File: config.mk
export PLATFORM = asap7
export DESIGN_NAME = sync_fifo_level
export DESIGN_NICKNAME = d
export VERILOG_FILES = /design/src/rtl/sync_fifo_level_pkg.sv /design/src/rtl/sync_fifo_mem.sv /design/src/rtl/sync_fifo_level.sv
export VERILOG_INCLUDE_DIRS = /design/src /design/src/rtl
export SDC_FILE = /design/constraint.sdc
export NUM_CORES = 2
export LEC_CHECK = 0
export CAP_MARGIN = 20
export CORE_UTILIZATION = 50
export CORNER = BC
export CTS_CLUSTER_DIAMETER = 8
export DETAILED_ROUTE_END_ITERATION = 8
export DONT_BUFFER_PORTS = 1
export GPL_TIMING_DRIVEN = 0
export PLACE_DENSITY = 0.68
export SETUP_SLACK_MARGIN = 2.0
export SKIP_CTS_REPAIR_TIMING = 1
export SYNTH_ARGS = -nofsm -noshare
export SYNTH_HDL_FRONTEND = slang
export SYNTH_HIERARCHICAL = 1
export SYNTH_MINIMUM_KEEP_SIZE = 0
export SYNTH_SLANG_ARGS = --single-unit
File: constraint.sdc
# times in ps, capacitances in fF
create_clock -name clk -period 685 [get_ports clk]
set_input_delay 102.75 -clock clk [delete_from_list [all_inputs] [get_ports clk]]
set_output_delay 102.75 -clock clk [all_outputs]
set_load 5 [all_outputs]
File: src/rtl/fifo_defs.vh
// Shared FIFO definitions: capacity macro and read-mode selectors, reused by FIFO variants.
`ifndef FIFO_DEFS_VH
`define FIFO_DEFS_VH

`define FIFO_DEPTH(aw) (1 << (aw))
`define FIFO_STD  0
`define FIFO_FWFT 1

`endif

File: src/rtl/sync_fifo_level_pkg.sv
// Types and helpers shared by the single-clock level-tracking FIFO.
package sync_fifo_level_pkg;

  // Encoding is {push, pop}, so the helper below is a plain cast.
  typedef enum logic [1:0] {
    OP_IDLE = 2'b00,
    OP_POP  = 2'b01,
    OP_PUSH = 2'b10,
    OP_BOTH = 2'b11
  } fifo_op_e;

  function automatic fifo_op_e fifo_op(input logic push, input logic pop);
    return fifo_op_e'({push, pop});
  endfunction

endpackage

File: src/rtl/sync_fifo_mem.sv
// Simple dual-port single-clock RAM with registered, enabled read; infers block RAM.
module sync_fifo_mem #(
  parameter int data_width = 16,
  parameter int addr_width = 8
) (
  input  logic                  clk,
  input  logic                  we,
  input  logic [addr_width-1:0] waddr,
  input  logic [data_width-1:0] wdata,
  input  logic                  re,
  input  logic [addr_width-1:0] raddr,
  output logic [data_width-1:0] rdata
);

  logic [data_width-1:0] mem_reg [0:(1 << addr_width)-1];
  logic [data_width-1:0] rdata_reg;

  // No reset on the array or read register so the tools can map both into the RAM primitive.
  always_ff @(posedge clk) begin
    if (we) begin
      mem_reg[waddr] <= wdata;
    end
    if (re) begin
      rdata_reg <= mem_reg[raddr];
    end
  end

  assign rdata = rdata_reg;

endmodule

File: src/rtl/sync_fifo_level.sv
// Single-clock FIFO with exact fill level, programmable almost flags, optional FWFT read
// and sticky overflow/underflow flags.
`include "fifo_defs.vh"

module sync_fifo_level
  import sync_fifo_level_pkg::*;
#(
  parameter int data_width    = 16,
  parameter int addr_width    = 8,
  parameter int fwft          = 0,
  parameter int afull_thresh  = (1 << addr_width) - 4,
  parameter int aempty_thresh = 4
) (
  input  logic                  clk,
  input  logic                  rst_n,
  input  logic [data_width-1:0] wdata,
  input  logic                  winc,
  output logic                  wfull,
  output logic                  walmost_full,
  input  logic                  rinc,
  output logic [data_width-1:0] rdata,
  output logic                  rempty,
  output logic                  ralmost_empty,
  output logic [addr_width:0]   level,
  output logic                  overflow,
  output logic                  underflow,
  input  logic                  err_clr
);

  localparam logic [addr_width:0] depth_lv = (addr_width + 1)'(`FIFO_DEPTH(addr_width));
  localparam bit is_fwft = (fwft == `FIFO_FWFT);

  logic [addr_width:0]   wptr_reg, rptr_reg, level_reg;
  logic                  wfull_reg, walmost_full_reg, rempty_reg, ralmost_empty_reg;
  logic                  overflow_reg, underflow_reg;
  logic                  shown_reg;

  logic                  wr_accept, rd_accept, mem_rd_en;
  logic [addr_width:0]   mem_count, level_next;
  logic                  stage_valid_next, rempty_next;
  logic [data_width-1:0] mem_rdata;

  sync_fifo_mem #(
    .data_width(data_width),
    .addr_width(addr_width)
  ) u_mem (
    .clk  (clk),
    .we   (wr_accept),
    .waddr(wptr_reg[addr_width-1:0]),
    .wdata(wdata),
    .re   (mem_rd_en),
    .raddr(rptr_reg[addr_width-1:0]),
    .rdata(mem_rdata)
  );

  always_comb begin
    wr_accept = winc & ~wfull_reg;
    rd_accept = rinc & ~rempty_reg;
    mem_count = wptr_reg - rptr_reg;

    // In FWFT mode the RAM read register is the output stage: refill it when it is empty or being popped.
    if (is_fwft) begin
      mem_rd_en = (mem_count != '0) && (rempty_reg || rd_accept);
    end else begin
      mem_rd_en = rd_accept;
    end

    unique case (fifo_op(wr_accept, rd_accept))
      OP_PUSH: level_next = level_reg + 1'b1;
      OP_POP:  level_next = level_reg - 1'b1;
      default: level_next = level_reg;
    endcase

    stage_valid_next = mem_rd_en | (~rempty_reg & ~rd_accept);
    rempty_next      = is_fwft ? ~stage_valid_next : (level_next == '0);
  end

  always_ff @(posedge clk) begin
    if (!rst_n) begin
      wptr_reg          <= '0;
      rptr_reg          <= '0;
      level_reg         <= '0;
      wfull_reg         <= 1'b0;
      walmost_full_reg  <= (afull_thresh <= 0);
      rempty_reg        <= 1'b1;
      ralmost_empty_reg <= 1'b1;
      overflow_reg      <= 1'b0;
      underflow_reg     <= 1'b0;
      shown_reg         <= 1'b0;
    end else begin
      if (wr_accept) wptr_reg <= wptr_reg + 1'b1;
      if (mem_rd_en) rptr_reg <= rptr_reg + 1'b1;
      if (mem_rd_en) shown_reg <= 1'b1;
      level_reg         <= level_next;
      wfull_reg         <= (level_next == depth_lv);
      walmost_full_reg  <= (32'(level_next) >= afull_thresh);
      ralmost_empty_reg <= (32'(level_next) <= aempty_thresh);
      rempty_reg        <= rempty_next;
      // A new rejected request outranks a same-edge clear.
      overflow_reg      <= (winc & wfull_reg) | (overflow_reg & ~err_clr);
      underflow_reg     <= (rinc & rempty_reg) | (underflow_reg & ~err_clr);
    end
  end

  assign wfull         = wfull_reg;
  assign walmost_full  = walmost_full_reg;
  assign rempty        = rempty_reg;
  assign ralmost_empty = ralmost_empty_reg;
  assign level         = level_reg;
  assign overflow      = overflow_reg;
  assign underflow     = underflow_reg;
  // Stale RAM output is hidden until the first read after reset.
  assign rdata         = shown_reg ? mem_rdata : '0;

endmodule

File: asap7_excerpts/config.mk
# Excerpt of asap7/config.mk
# A value set with ?= is a default, which the design's own settings replace.
export DONT_USE_CELLS          = *x1p*_ASAP7* *xp*_ASAP7*
export DONT_USE_CELLS          += SDF* ICG*
export IO_PLACER_H             ?= M4
export IO_PLACER_V             ?= M5
export MIN_ROUTING_LAYER       ?= M2
export MIN_CLK_ROUTING_LAYER   ?= M4
export MAX_ROUTING_LAYER       ?= M7
File: asap7_excerpts/tech.lef
# Excerpt of asap7/lef/asap7_tech_1x_201209.lef
LAYER M1
  TYPE ROUTING ;
  DIRECTION VERTICAL ;
  PITCH 0.036 ;
  WIDTH 0.018 ;
END M1
LAYER M2
  TYPE ROUTING ;
  DIRECTION HORIZONTAL ;
  WIDTH 0.018 ;
  PITCH 0.045 0.036 ;
END M2
LAYER M3
  TYPE ROUTING ;
  DIRECTION VERTICAL ;
  PITCH 0.036 ;
  WIDTH 0.018 ;
END M3
LAYER M4
  TYPE ROUTING ;
  DIRECTION HORIZONTAL ;
  PITCH 0.048 ;
  WIDTH 0.024 ;
END M4
LAYER M5
  TYPE ROUTING ;
  DIRECTION VERTICAL ;
  PITCH 0.048 ;
  WIDTH 0.024 ;
END M5
LAYER M6
  TYPE ROUTING ;
  DIRECTION HORIZONTAL ;
  PITCH 0.064 ;
  WIDTH 0.032 ;
END M6
LAYER M7
  TYPE ROUTING ;
  DIRECTION VERTICAL ;
  PITCH 0.064 ;
  WIDTH 0.032 ;
  TYPE ROUTING ;
  DIRECTION VERTICAL ;
END M7
# Excerpt of asap7/lef/asap7sc7p5t_28_R_1x_220121a.lef
SITE asap7sc7p5t
  CLASS CORE ;
  SIZE 0.054 BY 0.270 ;
END asap7sc7p5t
File: asap7_excerpts/setRC.tcl
# Excerpt of asap7/setRC.tcl
# kohm/um and fF/um, for estimates until the routed wires are extracted.
set_layer_rc -layer M2 -resistance 4.62311E-02 -capacitance 1.84542E-01
set_layer_rc -layer M3 -resistance 3.63251E-02 -capacitance 1.53955E-01
set_layer_rc -layer M4 -resistance 2.03083E-02 -capacitance 1.89434E-01
set_layer_rc -layer M5 -resistance 1.93005E-02 -capacitance 1.71593E-01
set_layer_rc -layer M6 -resistance 1.18619E-02 -capacitance 1.76146E-01
set_layer_rc -layer M7 -resistance 1.25311E-02 -capacitance 1.47030E-01
set_wire_rc -signal -resistance 3.23151E-02 -capacitance 1.73323E-01
set_wire_rc -clock -resistance 5.13971E-02 -capacitance 1.44549E-01
File: asap7_excerpts/cells.lib
/* Parts of the Liberty data used for synthesis and timing (excerpt, values as in the source). It
   holds, for a selection of cell families, the type with the most total area after synthesis. Some
   cells of the worst setup path after layout are included. Some of that path's arcs have their
   delay table, in full. Of an arc's conditions, only those that set its delay on the path are kept.
   The other tables are samples, cut to their first index points. Units and nominal conditions, the
   same in each file, are given once. Everything else is left out. */
/* asap7/lib/NLDM/asap7sc7p5t_AO_RVT_FF_nldm_211120.lib.gz */
library (asap7sc7p5t_AO_RVT_FF_nldm_211120) {
  delay_model : table_lookup;
  capacitive_load_unit (1,ff);
  leakage_power_unit : "1pW";
  time_unit : "1ps";
  voltage_unit : "1V";
  nom_temperature : 0;
  nom_voltage : 0.77;
  operating_conditions (PVT_0P77V_0C) {
    process : 1;
    temperature : 0;
    voltage : 0.77;
  }
  lu_table_template (delay_template_7x7_x1) {
    variable_1 : input_net_transition;
    variable_2 : total_output_net_capacitance;
  }
  power_lut_template (power_template_7x7_x1) {
    variable_1 : input_transition_time;
    variable_2 : total_output_net_capacitance;
  }
  cell (AO21x1_ASAP7_75t_R) {
    area : 0.08748;
    leakage_power () {
      value : 82.0151;
    }
    pin (Y) {
      direction : output;
      function : "(A1 * A2) + (B)";
      internal_power () {
        related_pin : "B";
        when : "(!A1 * !A2)";
        rise_power (power_template_7x7_x1) {
          index_1 ("5, 10");
          index_2 ("0.72, 1.44");
          values ( \
            "0.124563, 0.130423", \
            "0.118582, 0.123404" \
          );
        }
      }
    }
    pin (A1) {
      direction : input;
      capacitance : 0.620008;
    }
    pin (A2) {
      direction : input;
      capacitance : 0.634173;
    }
    pin (B) {
      direction : input;
      capacitance : 0.634463;
    }
  }
  cell (AO32x1_ASAP7_75t_R) {
    area : 0.11664;
    pin (Y) {
      direction : output;
      function : "(A1 * A2 * A3) + (B1 * B2)";
      timing () {
        related_pin : "A2";
        timing_sense : positive_unate;
        timing_type : combinational;
        when : "(A1 * A3 * B1 * !B2)";
        cell_fall (delay_template_7x7_x1) {
          index_1 ("5, 10, 20, 40, 80, 160, 320");
          index_2 ("0.72, 1.44, 2.88, 5.76, 11.52, 23.04, 46.08");
          values ( \
            "20.2424, 22.6815, 26.7646, 33.937, 47.5097, 74.217, 127.483", \
            "21.3967, 23.839, 27.9285, 35.1319, 48.7043, 75.415, 128.674", \
            "23.6934, 26.1286, 30.1894, 37.3923, 50.9531, 77.6618, 130.921", \
            "27.67, 30.1385, 34.2871, 41.5321, 55.1394, 81.8479, 135.121", \
            "33.7768, 36.3974, 40.6755, 48.0436, 61.6876, 88.4024, 141.656", \
            "43.0554, 45.8891, 50.3914, 57.974, 71.7443, 98.5528, 151.879", \
            "57.7046, 60.8854, 65.8004, 73.7967, 87.7961, 114.636, 167.954" \
          );
        }
      }
    }
    pin (A1) {
      direction : input;
      capacitance : 0.555933;
    }
    pin (A2) {
      direction : input;
      capacitance : 0.469737;
    }
    pin (A3) {
      direction : input;
      capacitance : 0.517448;
    }
    pin (B1) {
      direction : input;
      capacitance : 0.485909;
    }
    pin (B2) {
      direction : input;
      capacitance : 0.443089;
    }
  }
}
/* asap7/lib/NLDM/asap7sc7p5t_INVBUF_RVT_FF_nldm_220122.lib.gz */
library (asap7sc7p5t_INVBUF_RVT_FF_nldm_211120) {
  cell (BUFx2_ASAP7_75t_R) {
    area : 0.0729;
    leakage_power () {
      value : 86.9786;
    }
    pin (Y) {
      direction : output;
      function : "A";
    }
    pin (A) {
      direction : input;
      capacitance : 0.577042;
    }
  }
}
/* asap7/lib/NLDM/asap7sc7p5t_OA_RVT_FF_nldm_211120.lib.gz */
library (asap7sc7p5t_OA_RVT_FF_nldm_211120) {
  lu_table_template (delay_template_7x7_x1) {
    variable_1 : input_net_transition;
    variable_2 : total_output_net_capacitance;
  }
  cell (OA211x2_ASAP7_75t_R) {
    area : 0.11664;
    leakage_power () {
      value : 109.87;
    }
    pin (Y) {
      direction : output;
      function : "(A1 * B * C) + (A2 * B * C)";
      timing () {
        related_pin : "A1";
        timing_sense : positive_unate;
        timing_type : combinational;
        cell_fall (delay_template_7x7_x1) {
          index_1 ("5, 10, 20, 40, 80, 160, 320");
          index_2 ("1.44, 2.88, 5.76, 11.52, 23.04, 46.08, 92.16");
          values ( \
            "22.3442, 25.1284, 29.6738, 37.3822, 51.3795, 78.402, 132.084", \
            "23.382, 26.1797, 30.7215, 38.4405, 52.4282, 79.4527, 133.122", \
            "25.5373, 28.3181, 32.8476, 40.5566, 54.5544, 81.5686, 135.231", \
            "29.6306, 32.4652, 37.0322, 44.7566, 58.7274, 85.7134, 139.375", \
            "35.9326, 38.8888, 43.6299, 51.5342, 65.6721, 92.6947, 146.304", \
            "45.5305, 48.688, 53.6975, 61.8847, 76.2066, 103.418, 157.27", \
            "60.4809, 63.9684, 69.401, 77.8479, 92.7163, 119.754, 173.453" \
          );
        }
      }
    }
    pin (A1) {
      direction : input;
      capacitance : 0.541166;
    }
    pin (A2) {
      direction : input;
      capacitance : 0.570419;
    }
    pin (B) {
      direction : input;
      capacitance : 0.437017;
    }
    pin (C) {
      direction : input;
      capacitance : 0.447261;
    }
  }
}
/* asap7/lib/NLDM/asap7sc7p5t_SIMPLE_RVT_FF_nldm_211120.lib.gz */
library (asap7sc7p5t_SIMPLE_RVT_FF_nldm_250407) {
  lu_table_template (delay_template_7x7) {
    variable_1 : input_net_transition;
    variable_2 : total_output_net_capacitance;
  }
  cell (NOR2x1_ASAP7_75t_R) {
    area : 0.08748;
    cell_leakage_power : 45.8729;
    leakage_power () {
      value : 45.8729;
    }
    pin (Y) {
      direction : output;
      function : "(!A * !B)";
    }
    pin (A) {
      direction : input;
      capacitance : 1.08944;
    }
    pin (B) {
      direction : input;
      capacitance : 1.10419;
    }
  }
  cell (OR4x1_ASAP7_75t_R) {
    area : 0.10206;
    pin (Y) {
      direction : output;
      function : "(A) + (B) + (C) + (D)";
      timing () {
        related_pin : "C";
        timing_sense : positive_unate;
        timing_type : combinational;
        cell_fall (delay_template_7x7) {
          index_1 ("5, 10, 20, 40, 80, 160, 320");
          index_2 ("0.72, 1.44, 2.88, 5.76, 11.52, 23.04, 46.08");
          values ( \
            "25.011, 27.8934, 32.5978, 40.5182, 54.6336, 81.568, 134.871", \
            "25.9044, 28.7735, 33.4832, 41.4054, 55.5268, 82.4623, 135.765", \
            "27.6714, 30.5369, 35.2469, 43.1719, 57.2928, 84.2386, 137.544", \
            "30.6466, 33.6204, 38.3894, 46.3987, 60.5524, 87.5018, 140.802", \
            "35.292, 38.3431, 43.2666, 51.441, 65.8672, 92.9728, 146.29", \
            "43.4682, 46.7068, 51.8352, 60.2463, 74.8031, 102.075, 155.58", \
            "58.0273, 61.5575, 67.1063, 75.9418, 90.8791, 118.162, 171.656" \
          );
        }
      }
    }
    pin (A) {
      direction : input;
      capacitance : 0.65693;
    }
    pin (B) {
      direction : input;
      capacitance : 0.613645;
    }
    pin (C) {
      direction : input;
      capacitance : 0.612334;
    }
    pin (D) {
      direction : input;
      capacitance : 0.630443;
    }
  }
}
/* asap7/lib/NLDM/asap7sc7p5t_SEQ_RVT_FF_nldm_220123.lib */
library (asap7sc7p5t_SEQ_RVT_FF_nldm_220123) {
  power_lut_template (passive_power_template_7x1) {
    variable_1 : input_transition_time;
  }
  cell (DFFHQNx1_ASAP7_75t_R) {
    area : 0.2916;
    leakage_power () {
      value : 150.698;
    }
    pin (QN) {
      direction : output;
      function : "IQN";
    }
    pin (CLK) {
      direction : input;
      capacitance : 0.52201;
      internal_power () {
        when : "(!D * !QN)";
        fall_power (passive_power_template_7x1) {
          index_1 ("5, 10");
          values ( \
            "0.729938, 0.724046" \
          );
        }
      }
    }
    pin (D) {
      direction : input;
      capacitance : 0.62135;
    }
    ff (IQN,IQNN) {
      clocked_on : "CLK";
      next_state : "!D";
    }
  }
}
* Cells and area after synthesis, for the excerpt's cell types
Cells by type:
- DFFHQNx1 | number 4144, area of all instances 1208.390 um2
- AO21x1 | number 4754, area of all instances 415.880 um2
- NOR2x1 | number 4167, area of all instances 364.529 um2
- OA211x2 | number 1186, area of all instances 138.335 um2
- BUFx2 | number 1870, area of all instances 136.323 um2
- OR4x1 | number 146, area of all instances 14.901 um2
- AO32x1 | number 23, area of all instances 2.683 um2
- other types (38) | number 5048, area of all instances 490.355 um2
- total | number 21338, area of all instances 2771.396 um2

* Worst setup path after layout, arc by arc
Loads are pin plus wire capacitance. Wire resistance can move a delay away from a plain table lookup.
Launch: path type register to register, clock arrival at the launching flip-flop 119.5 ps
Arc by arc:
- DFFHQNx1 | pins CLK -> QN, transitions rise -> rise, input wire delay 0.0 ps, input transition 14.1 ps, output load 3.62 fF, cell delay 47.4 ps, output arrival 166.9 ps
- INVx1 | pins A -> Y, transitions rise -> fall, input wire delay 0.1 ps, input transition 30.6 ps, output load 2.09 fF, cell delay 13.9 ps, output arrival 180.9 ps
- BUFx6f | pins A -> Y, transitions fall -> fall, input wire delay 0.1 ps, input transition 17.7 ps, output load 23.59 fF, cell delay 18.7 ps, output arrival 199.8 ps
- BUFx12f | pins A -> Y, transitions fall -> fall, input wire delay 21.8 ps, input transition 71.0 ps, output load 19.53 fF, cell delay 27.8 ps, output arrival 249.3 ps
- BUFx6f | pins A -> Y, transitions fall -> fall, input wire delay 6.3 ps, input transition 25.9 ps, output load 27.17 fF, cell delay 20.4 ps, output arrival 276.0 ps
- BUFx3 | pins A -> Y, transitions fall -> fall, input wire delay 26.1 ps, input transition 84.0 ps, output load 41.68 fF, cell delay 52.3 ps, output arrival 354.4 ps
- BUFx3 | pins A -> Y, transitions fall -> fall, input wire delay 22.2 ps, input transition 104.7 ps, output load 41.82 fF, cell delay 53.9 ps, output arrival 430.5 ps
- BUFx2 | pins A -> Y, transitions fall -> fall, input wire delay 26.2 ps, input transition 112.6 ps, output load 34.30 fF, cell delay 58.5 ps, output arrival 515.2 ps
- OA211x2 | pins A2 -> Y, transitions fall -> fall, input wire delay 43.2 ps, input transition 161.0 ps, output load 1.24 fF, cell delay 52.5 ps, output arrival 610.9 ps
- OR4x1 | pins C -> Y, transitions fall -> fall, input wire delay 0.2 ps, input transition 14.1 ps, output load 5.01 fF, cell delay 39.3 ps, output arrival 650.3 ps
- AO32x1 | pins A2 -> Y, transitions fall -> fall, input wire delay 1.8 ps, input transition 35.0 ps, output load 3.79 fF, cell delay 34.8 ps, output arrival 686.9 ps
- OA21x2 | pins A2 -> Y, transitions fall -> fall, input wire delay 1.9 ps, input transition 26.1 ps, output load 3.45 fF, cell delay 25.7 ps, output arrival 714.5 ps
- OA211x2 | pins A1 -> Y, transitions fall -> fall, input wire delay 0.9 ps, input transition 15.0 ps, output load 0.67 fF, cell delay 23.0 ps, output arrival 738.4 ps
End of the path: arrival 738.4 ps, data required time 793.7 ps, slack 55.3 ps

==> metrics.txt <==
CTS Sinks 4144; CTS root buffer BUFx16f; slowest stage delay, CP 58 ps; core box area 5530 um2; clock slew at reported path FFs 14 ps; Worst Tran Pin Value 308 ps; most frequent cells in the layout AO21x1 (4754), NOR2x1 (4167), DFFHQNx1 (4144); Final min period 630 ps; Critical Path Fanout Max 10; fill count 28100; Leak 2020 nW; Area Growth Syn to Fin 7.02%; TritonRoute pass-1 iters 6; post-route ant nets 0; initial DRC count 11800; slowest cell on the critical path BUFx2; Chip Height 76.4 um; first-pass GRT wire length 224000 um; drt wl/cell 8.54 um; Initial Util 50.2%; buffer and inverter count on the worst path 7; Async SR Flop Fraction 0%; Inserted Clock Buffers 277; I/O Buffers 0; Fmax 1590 MHz; Final Hold Vio Count 0; cell taking the most area after synthesis DFFHQNx1; top-area cell type share of the netlist area 43.6%; share of cells above drive strength 1 25.3%; Clock Skew 16.3 ps; Site Rows 275; Final Util 53.7%; most common cell after layout, fill and taps aside AO21x1; Ys Warns 33; outcome finished, final reports clean; remaining global-route overflow 0; Peak VDD IR 4.74 mV; Crit path arrival time 738 ps; largest net degree at the start of global routing 26; Power Density 8380 nW/um2; Min-Delay Path Class input port to flip-flop; die area 5840 um2; Ports 52; CTS Buffer Depth 4; cell family with most CP delay buffers and inverters; GRT Total Usage 37.3%; RSZ-0062 raised after global routing no; mean post-synth cell area 0.130 um2; DRT Wirelength 194000 um; top cells by area, synth DFFHQNx1 (44%), AO21x1 (15%), NOR2x1 (13%); gpl congestion 0.898; synthesized area 2770 um2; crit path cell chain INVx1, BUFx6f, BUFx12f, BUFx6f, BUFx3, BUFx3, BUFx2, OA211x2, OR4x1, AO32x1, OA21x2, OA211x2; Slew headroom 3.62%; synthesis-stage register bit count 4144; sequential share of the synthesized area 43.6%; synthesized instance count 21300; DRC viols 0; Max Cap Violations 0; Max H-tree Level 5; crit share post-route 91.9%; vias in the first global route 189000; syn nets 21400; CP required 794 ps; critical path launch point type flip-flop; Critical Path End Type flip-flop; diode count 0; worst skew pair latency 124 ps; Slew Limit Fails 0; nets 21600; Die X 76.4 um; routed vias/inst 12.3; setup TNS 0 ps; synth unique cells 45; Post-DP HPWL 127000 um; endpoints failing setup 0; Most used DFF post-synth DFFHQNx1; Largest register FFs 4096; DR vias 278000; Crit Path Class flip-flop to flip-flop; CTS tree done
[power breakdown]
group          internal, mW  leakage [nW]  switching (mW)
Combinational          1.26          1350            3.66
Sequential             9.33           517           0.140
Clock                  6.27           159            4.20
[path summary, 6_finish.rpt]
path                     from         endpoint  slack [ps]  cells after the start
setup / recovery  rptr_reg[0]  u_mem/rdata[10]          55                     12
hold / removal          rst_n      rptr_reg[3]           8                      2
setup reg to reg  rptr_reg[0]  u_mem/rdata[10]          55                     12
hold reg to reg   rptr_reg[4]      rptr_reg[4]          48                      2
[Yosys cell counts, types with 6 or more instances]
library cell  instances
OAI21x1             347
AO31x2                6
BUFx2              1870
AND2x2              662
AOI211x1            407
OR2x2               745
OA21x2               29
XNOR2x2               9
OA31x2                9
AO221x1             134
AO33x2               77
INVx1               757
OA221x2              60
BUFx6f               18
OR5x1                 9
AO21x1             4754
DFFHQNx1           4144
AO32x1               23
BUFx3               206
AO211x2               7
NOR2x1             4167
OR3x1               144
BUFx4f               18
AOI21x1              34
OR4x1               146
OA211x2            1186
AND4x1                6
AND3x1              172
OA33x2               97
NAND2x1            1055
[per-stage QoR]
stage	area [um2]	hold WS [ps]	std cells	power, mW	setup slack [ps]
6_report	2970	7.59	22700	24.9	55.3
5_1_grt	2970	0.348	22700	24.4	113
4_1_cts	2970	-30.7	22700	24.0	118
3_5_place_dp	2800	47.7	22200	14.1	125
3_3_place_gp	2800	47.4	22200	14.1	128
2_1_floorplan	2770	39.0	21300	12.0	351
[layer usage]
| layer | wire length (um) | track usage, % | part of all wire, % | up-vias |
|---|---|---|---|---|
| M7 | 2500 | 3.55 | 1.3 | - |
| M6 | 11600 | 13.9 | 6.0 | 758 |
| M5 | 30800 | 34.1 | 16 | 5455 |
| M4 | 48600 | 39.7 | 25 | 16100 |
| M3 | 63600 | 53.2 | 33 | 44300 |
| M2 | 36600 | 54.0 | 19 | 139000 |
| M1 | - | - | - | 72400 |
[cell families (layout without fill, tap and decap cells)]
logic type | Yosys count | in the layout | synth area share [%]
fa+ha+maj | 1 | 1 | 0.00737
flops | 4144 | 4144 | 43.6
buf+inv | 2878 | 3385 | 6.98
xor+xnor | 11 | 11 | 0.0647
simple gates | 7120 | 7120 | 22.6
compound gates | 7184 | 7184 | 26.8
[cell type report]
type,instances,area (um2),area share [%]
Timing Repair Buffer,5,0.365,0.0123
Clock buffer,373,139,4.67
Clock inverter,129,31.5,1.06
Multi-Input combinational cell,14300,1370,46.2
Sequential cell,4144,1210,40.7
Tap cell,827,24.1,0.813
Buffer,2115,160,5.39
Inverter,763,33.5,1.13
(Power assumes the default switching activity.)
